--- config.mk ---
export PLATFORM = ihp-sg13g2
export DESIGN_NAME = am2302_master
export DESIGN_NICKNAME = d
export VERILOG_FILES = /design/src/rtl/am2302_master.sv
export SDC_FILE = /design/constraint.sdc
export NUM_CORES = 1
export LEC_CHECK = 0
export BUFFER_PORTS_ARGS = -buffer_cell sg13g2_buf_2
export CAP_MARGIN = 25
export CORE_MARGIN = 24
export CORE_UTILIZATION = 40
export CTS_CLUSTER_DIAMETER = 60
export DETAILED_ROUTE_END_ITERATION = 8
export GPL_ROUTABILITY_DRIVEN = 0
export PLACE_DENSITY = 0.64
export SKIP_CTS_REPAIR_TIMING = 1
export SLEW_MARGIN = 10
export SYNTH_ARGS = -nofsm -noshare
export SYNTH_HDL_FRONTEND = slang
export SYNTH_SLANG_ARGS = --single-unit
--- constraint.sdc ---
create_clock -name clk -period 2.2 [get_ports clk]
set_input_delay 0.33 -clock clk [delete_from_list [all_inputs] [get_ports clk]]
set_output_delay 0.33 -clock clk [all_outputs]
set_load 0.02 [all_outputs]
--- src/rtl/am2302_master.sv ---
// AM2302 single-wire master: start pulse, response check, 40-bit decode and checksum,
// followed by a bus-idle holdoff before the next read is accepted.
module am2302_master #(
    parameter int CLKS_PER_US = 12,
    parameter int START_US    = 1000,
    parameter int TIMEOUT_US  = 200,
    parameter int THRESH_US   = 48,
    parameter int HOLDOFF_US  = 2000
) (
    input  logic        clk,
    input  logic        rst_n,
    input  logic        start,
    output logic        busy,
    output logic        done,
    output logic [1:0]  err_code,
    output logic [15:0] hum,
    output logic [15:0] temp,
    input  logic        sda_i,
    output logic        sda_oe
);

    localparam int MAX_A  = (START_US > HOLDOFF_US) ? START_US : HOLDOFF_US;
    localparam int MAX_B  = (TIMEOUT_US > THRESH_US) ? TIMEOUT_US : THRESH_US;
    localparam int MAX_US = (MAX_A > MAX_B) ? MAX_A : MAX_B;
    localparam int PRE_W  = $clog2(CLKS_PER_US + 1);
    localparam int CNT_W  = $clog2(MAX_US + 1);

    localparam logic [PRE_W-1:0] PRE_LAST   = PRE_W'(CLKS_PER_US - 1);
    localparam logic [CNT_W-1:0] START_LAST = CNT_W'(START_US - 1);
    localparam logic [CNT_W-1:0] TO_LAST    = CNT_W'(TIMEOUT_US - 1);
    localparam logic [CNT_W-1:0] HOLD_LAST  = CNT_W'(HOLDOFF_US - 1);
    localparam logic [CNT_W-1:0] THRESH     = CNT_W'(THRESH_US);

    localparam logic [1:0] ERR_OK     = 2'b00;
    localparam logic [1:0] ERR_NORESP = 2'b01;
    localparam logic [1:0] ERR_BIT    = 2'b10;
    localparam logic [1:0] ERR_SUM    = 2'b11;

    typedef enum logic [3:0] {
        S_IDLE, S_START_LOW, S_WAIT_RESP, S_RESP_LOW, S_RESP_HIGH,
        S_BIT_LOW, S_BIT_HIGH, S_CHECK, S_HOLDOFF
    } state_t;

    state_t           state_q, state_d;
    logic [PRE_W-1:0] pre_q;
    logic [CNT_W-1:0] us_q;
    logic             sda_s1, sda_s2;
    logic [39:0]      sh_q;
    logic [5:0]       bit_idx_q;
    logic [1:0]       err_d;
    logic [7:0]       csum;
    logic             tick, timeout, bit_val, fin;

    assign tick    = (pre_q == PRE_LAST);
    assign timeout = tick && (us_q == TO_LAST);
    // Detection sees the high phase one cycle short, so this compare means width > THRESH_US.
    assign bit_val = (us_q >= THRESH);
    assign csum    = sh_q[39:32] + sh_q[31:24] + sh_q[23:16] + sh_q[15:8];
    assign fin     = (state_d == S_HOLDOFF) && (state_q != S_HOLDOFF);

    always_ff @(posedge clk or negedge rst_n) begin
        if (!rst_n) state_q <= S_IDLE;
        else        state_q <= state_d;
    end

    always_comb begin
        state_d = state_q;
        err_d   = err_code;
        unique case (state_q)
            S_IDLE:      if (start) state_d = S_START_LOW;
            S_START_LOW: if (tick && us_q == START_LAST) state_d = S_WAIT_RESP;
            // The first microsecond is blanked while the synchronizer still shows our own low.
            S_WAIT_RESP: begin
                if (!sda_s2 && us_q != '0) state_d = S_RESP_LOW;
                else if (timeout) begin state_d = S_HOLDOFF; err_d = ERR_NORESP; end
            end
            S_RESP_LOW: begin
                if (sda_s2) state_d = S_RESP_HIGH;
                else if (timeout) begin state_d = S_HOLDOFF; err_d = ERR_NORESP; end
            end
            S_RESP_HIGH: begin
                if (!sda_s2) state_d = S_BIT_LOW;
                else if (timeout) begin state_d = S_HOLDOFF; err_d = ERR_NORESP; end
            end
            S_BIT_LOW: begin
                if (sda_s2) state_d = S_BIT_HIGH;
                else if (timeout) begin state_d = S_HOLDOFF; err_d = ERR_BIT; end
            end
            S_BIT_HIGH: begin
                if (!sda_s2) state_d = (bit_idx_q == 6'd39) ? S_CHECK : S_BIT_LOW;
                else if (timeout) begin state_d = S_HOLDOFF; err_d = ERR_BIT; end
            end
            S_CHECK: begin
                state_d = S_HOLDOFF;
                err_d   = (csum == sh_q[7:0]) ? ERR_OK : ERR_SUM;
            end
            S_HOLDOFF:   if (tick && us_q == HOLD_LAST) state_d = S_IDLE;
            default:     state_d = S_IDLE;
        endcase
    end

    always_comb begin
        sda_oe = (state_q == S_START_LOW);
        busy   = (state_q != S_IDLE);
    end

    always_ff @(posedge clk or negedge rst_n) begin
        if (!rst_n) begin
            sda_s1 <= 1'b1;
            sda_s2 <= 1'b1;
        end else begin
            sda_s1 <= sda_i;
            sda_s2 <= sda_s1;
        end
    end

    always_ff @(posedge clk or negedge rst_n) begin
        if (!rst_n) begin
            pre_q <= '0;
            us_q  <= '0;
        end else if (state_d != state_q || state_q == S_IDLE) begin
            pre_q <= '0;
            us_q  <= '0;
        end else if (tick) begin
            pre_q <= '0;
            us_q  <= us_q + 1'b1;
        end else begin
            pre_q <= pre_q + 1'b1;
        end
    end

    always_ff @(posedge clk or negedge rst_n) begin
        if (!rst_n) begin
            sh_q      <= '0;
            bit_idx_q <= '0;
        end else if (state_q == S_START_LOW) begin
            sh_q      <= '0;
            bit_idx_q <= '0;
        end else if (state_q == S_BIT_HIGH && !sda_s2) begin
            sh_q      <= {sh_q[38:0], bit_val};
            bit_idx_q <= bit_idx_q + 1'b1;
        end
    end

    always_ff @(posedge clk or negedge rst_n) begin
        if (!rst_n) begin
            done     <= 1'b0;
            err_code <= ERR_OK;
            hum      <= '0;
            temp     <= '0;
        end else begin
            done <= fin;
            if (fin) err_code <= err_d;
            if (fin && err_d == ERR_OK) begin
                hum  <= sh_q[39:24];
                temp <= sh_q[23:8];
            end
        end
    end

endmodule

-- Word-level counts from Yosys, hierarchy flattened
Cells that the tools add are included.
- input port bits: 4
- register bits after elaboration: 102
- logic and storage cells: 78
- reductions and logical operators: 15
- $lt $le $gt $ge: 1
- multiplexer cells: 28
- add/sub/neg operators: 6
- equality and inequality tests: 17
- operator list (cell ; number):
    40-bit 2-to-1 mux ; 2
    4-bit 2-to-1 mux ; 11
    4-bit case mux with 9 select lines ; 1
    8-bit adder ; 3
    11-bit 2-to-1 mux ; 2
    2-bit 2-to-1 mux ; 9
    4-bit by 3-bit == test with 1-bit output (second input constant) ; 4
    4-bit == test (second input constant) ; 3
    6-bit 2-to-1 mux ; 2
    2-bit case mux with 6 select lines ; 1
    11-bit by 1-bit adder with 11-bit output (second input constant) ; 1
    11-bit by 10-bit == test with 1-bit output (second input constant) ; 1
    11-bit == test (second input constant) ; 1
    11-bit by 8-bit == test with 1-bit output (second input constant) ; 1
    11-bit by 6-bit >= comparator with 1-bit output (second input constant) ; 1
    11-bit nonzero test ; 1
    4-bit by 2-bit == test with 1-bit output (second input constant) ; 2
    8-bit == test ; 1
    1-bit logical AND ; 7
    6-bit by 1-bit adder with 6-bit output (second input constant) ; 1
    6-bit == test (second input constant) ; 1
    4-bit by 1-bit adder with 4-bit output (second input constant) ; 1
    4-bit by 1-bit == test with 1-bit output (second input constant) ; 1
    4-bit zero test ; 1
    7 further kinds ; 8

-- Longest topological paths before layout
Gate-level depths: netlist (run 1).
- word-level depth: 8
- depth in mapped cells: 14
- depth with buffers taken out: 10

-- Least setup slack after synthesis (run 1)
OpenSTA, ideal clock, no wires.
- path type: register -> register
- start: register sh_q[20]
- end: register hum[0]
- arrival: 1.855 ns
- setup time: 0.119 ns
- path slack: 0.226 ns
- required time: 2.081 ns
- cell stages (with the launch flop): 15
- buffers on the path: 4
- cell sequence: dfrbpq_1 -> buf_2 -> xnor2_1 -> xor2_1 -> a221oi_1 -> buf_2 -> a21oi_1 -> a221oi_1 -> xor2_1 -> nand3_1 -> a221oi_1 -> nand4_1 -> buf_4 -> buf_8 -> mux2_1
- cells in the longest elaborated chain, start to end: 7
- ends and longest elaborated chain (element ; line ; RTL):
    start: declaration ; 48 ; logic [39:0] sh_q;
    start signal: assignment ; 140 ; sh_q <= {sh_q[38:0], bit_val};
    8-bit adder (2 in a row) ; 58 ; assign csum = sh_q[39:32] + sh_q[31:24] + sh_q[23:16] + sh_q[15:8];
    8-bit == test ; 95 ; err_d = (csum == sh_q[7:0]) ? ERR_OK : ERR_SUM;
    2-bit 2-to-1 mux ; 95 ;
    2-bit case mux with 6 select lines ; 69 ; unique case (state_q)
    2-bit zero test ; 154 ; if (fin && err_d == ERR_OK) begin
    1-bit logical AND ; 154 ;
    end signal: assignment ; 155 ; hum <= sh_q[39:24];
    end: declaration ; 16 ; output logic [15:0] hum,
No other way between the ends.
A chain may end at the register's enable or synchronous reset.

-- Worst setup path after layout (run 1)
- start: register sh_q[12]
- end: register temp[14]
- cells in the longest elaborated chain, start to end: 6
- ends and longest elaborated chain (element ; line ; RTL):
    8-bit adder ; 58 ;
    8-bit == test ; 95 ;
    2-bit 2-to-1 mux ; 95 ;
    2-bit case mux with 6 select lines ; 69 ;
    2-bit zero test ; 154 ;
    1-bit logical AND ; 154 ;
    end signal: assignment ; 156 ; temp <= sh_q[23:8];
    end: declaration ; 17 ; output logic [15:0] temp,
No other way between the ends.

==> impl_metrics.tcl, run 1 <==
set metrics [dict create \
    cts_max_level 4 \
    drt_iter0_markers 296 \
    ir_drop_mv 3.87 \
    power_per_cell_area_nw_per_um2 353 \
    min_to "sda_s1" \
    synth.avg_cell_area_sq_um 16.3 \
    setup_ws_ps -0.986 \
    netlist_instances 636 \
    cp_num_buf_inv 4 \
    grt_max_degree 17 \
    wl_metal3_mm 7.73 \
    route.metal4.wl_um 520 \
    fin_hold_ws_ps 139 \
    hp-start "sda_i" \
    cts_tree "built" \
    crit_type "register to register" \
    violations "max-fanout violations, negative setup slack" \
    relSlewSlack_pct 84.0 \
    rr_endpoint "temp[14]" \
    final_hold_viol_count 0 \
    root_buffer "buf_8" \
    ios 41 \
    wl_mm 18.0 \
    yosys_warnings 1 \
    r2r-start "sh_q[12]" \
    fin_crit_ps 2200 \
    finalSetupTns_ps -0.986 \
    syn_to_final_growth_pct 14.9 \
    vias 4608 \
    arrival_ps 2390 \
    grtUsageTotal_pct 5.43 \
    antenna_cells 0 \
    cts_buffer_depth 2 \
    routedWlPerCell_um 24.3 \
    n_tap_cell 0 \
    drive_above_1_share_pct 12.3 \
    critical_path_required_ps 2390 \
    setup_viol 1 \
    first_global_vias 4555 \
    drv_fanout 1 \
    ys_seq_elements 102 \
    maxCapViolCount 0 \
    fin_skew_ps 15.8 \
    crit_chain "xnor2_1 -> xor2_1 -> a221oi_1 -> buf_1 -> a21o_1 -> a221oi_1 -> xor2_1 -> or3_1 -> a221oi_1 -> nand4_1 -> buf_2 -> buf_8 -> buf_1 -> mux2_1" \
    cts_buffers 17 \
    clock.fmax_ghz 0.454 \
    critPathSlowestCell "a221oi_1" \
    slowest_delay_ps 220 \
    cts.sinks 102 \
    grt_antenna_before_repair 0 \
    yosysUniqueCellTypes 28 \
    num_rows 41 \
    start_util_pct 41.5 \
    grt_pass1_wl_mm 28.7 \
    dr.pass1.iters 5 \
    path_clk_slew_ps 30 \
    syn-cell-area_sq_um 10300 \
    die-area_sq_um 43600 \
    nNetsFinal 737 \
    leakage_nw 879 \
    slew_violations 0 \
    status "finished with violations" \
    wl_metal2_mm 9.76 \
    r2r_slack_ps -1 \
    dieWidth_um 209 \
    design_area_sq_um 11900 \
    cp_top_family "compound AO/OA/AOI/OAI gates" \
    syn_nets 640 \
    core_area_sq_um 24900 \
    post_dp_cell_area_sq_um 10800 \
    crit_fanout 8 \
    port-buffer-count 40 \
    fin_crit_sh_pct 100 \
    dp_hpwl_mm 13.7 \
    min_path_type "primary input to register" \
    setup.worst_path.end_class "register" \
    worst_pin_slew_ps 400 \
    viasPerCell 6.22 \
    cp-start-kind "register" \
    cp_common_cell "a221oi_1" \
    grt_setup_unrepaired "yes" \
    synth-seq-area-share_pct 48.3 \
    grt-ovfl-total 0 \
    holdPathStages 2 \
    clock_latency_ps 300 \
    reg2reg_depth 14 \
    die_h_um 209 \
    ant_nets 0 \
    drc 0 \
]
==> power by group <==
| group | internal [W] | total (W) | switching (W) |
|---|---|---|---|
| combinational | 0.00000742 | 0.0000347 | 0.0000272 |
| clock | 0.00110 | 0.00166 | 0.000559 |
| sequential | 0.00250 | 0.00250 | 0.000000860 |
==> metal layers <==
metal | up-vias | track usage [%] | part of all wire, %
Metal5 | - | 0 | 0
Metal4 | 0 | 0.168 | 2.9
Metal3 | 102 | 8.36 | 43
Metal2 | 2098 | 13.8 | 54
Metal1 | 2408 | - | -
==> registers in the layout, indices dropped and copies added, names as in the netlist <==
signal,cells
sh_q,40
hum,16
temp,16
us_q,11
bit_idx_q,6
pre_q,4
state_q,4
err_code,2
done,1
sda_s1,1
sda_s2,1
==> per-stage QoR <==
stage	setup slack (ps)	std cells	utilization, %	total power (W)
2_1_floorplan	226	636	-	0.00253
3_3_place_gp	-54.4	698	43.3	0.00256
3_5_place_dp	-59.4	698	43.3	0.00256
4_1_cts	-119	725	46.5	0.00423
5_1_grt	-188	741	47.7	0.00430
6_report	-0.986	741	47.7	0.00420
==> cell usage after synthesis <==
cell      number  share of area, %
or2_1         11              0.96
xor2_1        22               3.1
nand3b_1       2              0.25
and4_1         3              0.42
xnor2_1       42               5.9
o21ai_1       24               2.1
nor2_1        48               3.4
and2_1        10              0.88
a21o_1         4              0.49
mux2_1        37               6.5
nor3_1        11              0.96
nand2b_1       6              0.53
or3_1          5              0.61
a221oi_1       8               1.1
nand2_1      112               7.9
buf_2         13               1.1
a21oi_1       67               5.9
nand3_1       16               1.4
nand4_1        9              0.95
a22oi_1        5              0.52
buf_4          1              0.14
nor4_1         6              0.63
buf_1         42               2.9
dfrbpq_1     102                48
nor2b_1        4              0.35
inv_1         14              0.74
buf_8          5               1.1
and3_1         7              0.86
==> area by class of cell <==
type,instances,area (sq um)
Fill cell,1448,13000
Clock inverter,10,54.4
Timing Repair Buffer,139,1220
Multi-Input combinational cell,459,4770
Clock buffer,17,749
Inverter,14,76.2
Sequential cell,102,5010
==> cells in the final DEF, fill, tap and decap left out, drive strengths merged <==
cell	count
a221oi	8
nand3	16
nor2b	4
nor4	6
a22oi	5
nand3b	2
a21oi	67
and4	3
xor2	22
and3	7
nand2	112
and2	10
a21o	4
nand2b	6
or3	5
mux2	37
o21ai	24
inv	24
or2	11
nor3	11
buf	156
nor2	48
nand4	9
xnor2	42
dfrbpq	102
==> worst max path at each step <==
stage	to	slack, ps	start	cells after the start
finish	temp[14]	-1	sh_q[12]	14
global route	hum[12]	-190	sh_q[12]	13
CTS	hum[12]	-120	sh_q[21]	13
detailed placement	hum[12]	-60	sh_q[13]	13
global placement	temp[0]	-50	sh_q[21]	13
floorplan	hum[0]	230	sh_q[20]	14
==> cell families after synthesis <==
kind of cell | count (synthesis) | share of synthesized area, %
AOI/OAI and AO/OA | 108 | 10.1
xor gates and xnor gates | 64 | 8.98
buffers and inverters | 75 | 6.10
DFF | 102 | 48.3
muxes | 37 | 6.49
and+or+nand+nor | 250 | 20.0
No activity file was read; power rests on OpenSTA's default activity.
==> inputs of run 2 (changes only) <==
- CTS_CLUSTER_DIAMETER: 60 -> 100
- REMOVE_ABC_BUFFERS: default -> 1
==> impl_metrics.tcl, run 2 (synthesis results as in run 1) <==
set metrics [dict create \
    power_per_cell_area_nw_per_um2 351 \
    multi_input_area_sq_um 4770 \
    crit_type "register to register" \
    layout_common_cells "nand2_1, buf_1, dfrbpq_1" \
    final_hold_viol_count 0 \
    dpl.cell_count 690 \
    drc 0 \
    arrival_ps 2330 \
    p_sw_share_pct 13.7 \
    post_dp_cell_area_sq_um 10700 \
    fin_crit_ps 2150 \
    leakage_nw 876 \
    syn_to_final_growth_pct 15.4 \
    regArea_sq_um 5020 \
    reg2reg_depth 14 \
    wl_metal2_mm 9.91 \
    ir_drop_mv 9.59 \
    fin_cells 754 \
    vias 4644 \
    fin_crit_sh_pct 97.6 \
    rr_endpoint "hum[1]" \
    grt-ovfl-total 0 \
    r2r-start "sh_q[10]" \
    antenna_cells 0 \
    nNetsFinal 750 \
    drive_above_1_share_pct 11.9 \
    route.metal4.wl_um 502 \
    cp-start-kind "register" \
    worstSetupEndpoint "hum[1]" \
    finalSetupTns_ps 0 \
    total_power_w 0.00419 \
    clock_latency_ps 300 \
    final_util_pct 47.9 \
    drv_fanout 1 \
    dieWidth_um 209 \
    critical_path_required_ps 2390 \
    status "finished with violations" \
    root_buffer "buf_8" \
    fin_skew_ps 6.04 \
    ios 41 \
    p_sw_w 0.000575 \
    maxCapViolCount 0 \
    design_area_sq_um 11900 \
    grt_max_degree 17 \
    cts_tree "built" \
    viasPerCell 6.16 \
    port-buffer-count 40 \
    grt_setup_unrepaired "yes" \
    die_h_um 209 \
    pwr-share-comb_pct 0.8 \
    clock.fmax_ghz 0.466 \
    num_rows 41 \
    ant_nets 0 \
    cts.sinks 102 \
    path_clk_slew_ps 30 \
    wl_metal3_mm 7.72 \
    cts_max_level 4 \
    slew_violations 0 \
    wl_mm 18.1 \
    worstSetupStartpoint "sh_q[10]" \
    largest_reg_flops 40 \
    grt_antenna_before_repair 0 \
    drt_iter0_markers 243 \
    n_tap_cell 0 \
    setup.worst_path.end_class "register" \
    grt_pass1_wl_mm 28.2 \
    n_fill_cell 1450 \
    intPower_w 0.00361 \
    r2r_slack_ps 50 \
    routedWlPerCell_um 24.0 \
    dp_hpwl_mm 13.5 \
    worst_pin_slew_ps 245 \
    first_global_vias 4422 \
    final_common_cell "nand2_1" \
    dr.pass1.iters 5 \
    crit_fanout 8 \
    violations "max-fanout violations" \
    core_area_sq_um 24900 \
    setup_viol 0 \
    die-area_sq_um 43600 \
    start_util_pct 41.5 \
    min_path_type "primary input to register" \
    sequentialPowerShare_pct 59.8 \
    largest_registers "sh_q: 40 flops, hum: 16 flops, temp: 16 flops" \
    grtUsageTotal_pct 5.43 \
    cts_buffer_depth 2 \
    pwr-share-clk_pct 39.4 \
    top_register "sh_q" \
    relSlewSlack_pct 90.2 \
    cts_buffers 17 \
]
## run 2: cell types whose count changed in the layout (fill, tap and decap cells not counted), moves of 2 or more
cell and change:
buf_1 +19, buf_8 -4, dfrbpq_1 -3, dfrbpq_2 +3
buf_2 -2
## run 2: final cells by class
| cell class | instances | share of cell area [%] |
|---|---|---|
| clock inverter | 10 | 0.456 |
| timing repair buffer | 152 | 10.7 |
| multi-input combinational | 459 | 39.9 |
| sequential | 102 | 42.0 |
| inverter | 14 | 0.638 |
| clock buffer | 17 | 6.27 |
## run 2: worst max-delay path, stage by stage, from the launching register on
cell	delay (ps)
dfrbpq_2	230
xnor2_1	120
xnor2_1	140
buf_2	120
xor2_1	140
xnor2_1	160
buf_1	120
nand2_1	60
a21oi_1	90
o21ai_1	90
a221oi_1	190
nand4_1	210
buf_8	160
buf_8	90
mux2_1	130
## run 2: how the worst min path moves through the flow
| stage | start | to | cells past startpoint |
|---|---|---|---|
| after floorplan | sda_s1 | sda_s2 | 0 |
| after global placement | sda_s1 | sda_s2 | 0 |
| after detailed placement | sda_s1 | sda_s2 | 0 |
| after CTS | sda_i | sda_s1 | 2 |
| after global routing | sda_i | sda_s1 | 2 |
| final | sda_i | sda_s1 | 2 |
## run 2: metrics by stage
step	hold WS, ps	setup slack [ps]
global route	133	-113
detailed placement	193	-20.0
CTS	128	-55.1
floorplan	184	-1150
finish	141	52.8
global placement	198	61.4
## run 2: per-layer routing
metal   track usage (%)  vias up  part of all wire, %
Metal1                -     2425                    -
Metal2             14.0     2118                   55
Metal3             8.28      101                   43
Metal4           0.0690        0                  2.8
Metal5                0        -                    0
## run 2: power by group through the flow
stage	sequential, W	clock [W]	combinational, W
finish	0.00250	0.00165	0.0000350
floorplan	0.00253	0	0.00000218
detailed placement	0.00252	0	0.0000359
global route	0.00250	0.00174	0.0000395
global placement	0.00252	0	0.0000345
CTS	0.00250	0.00168	0.0000359
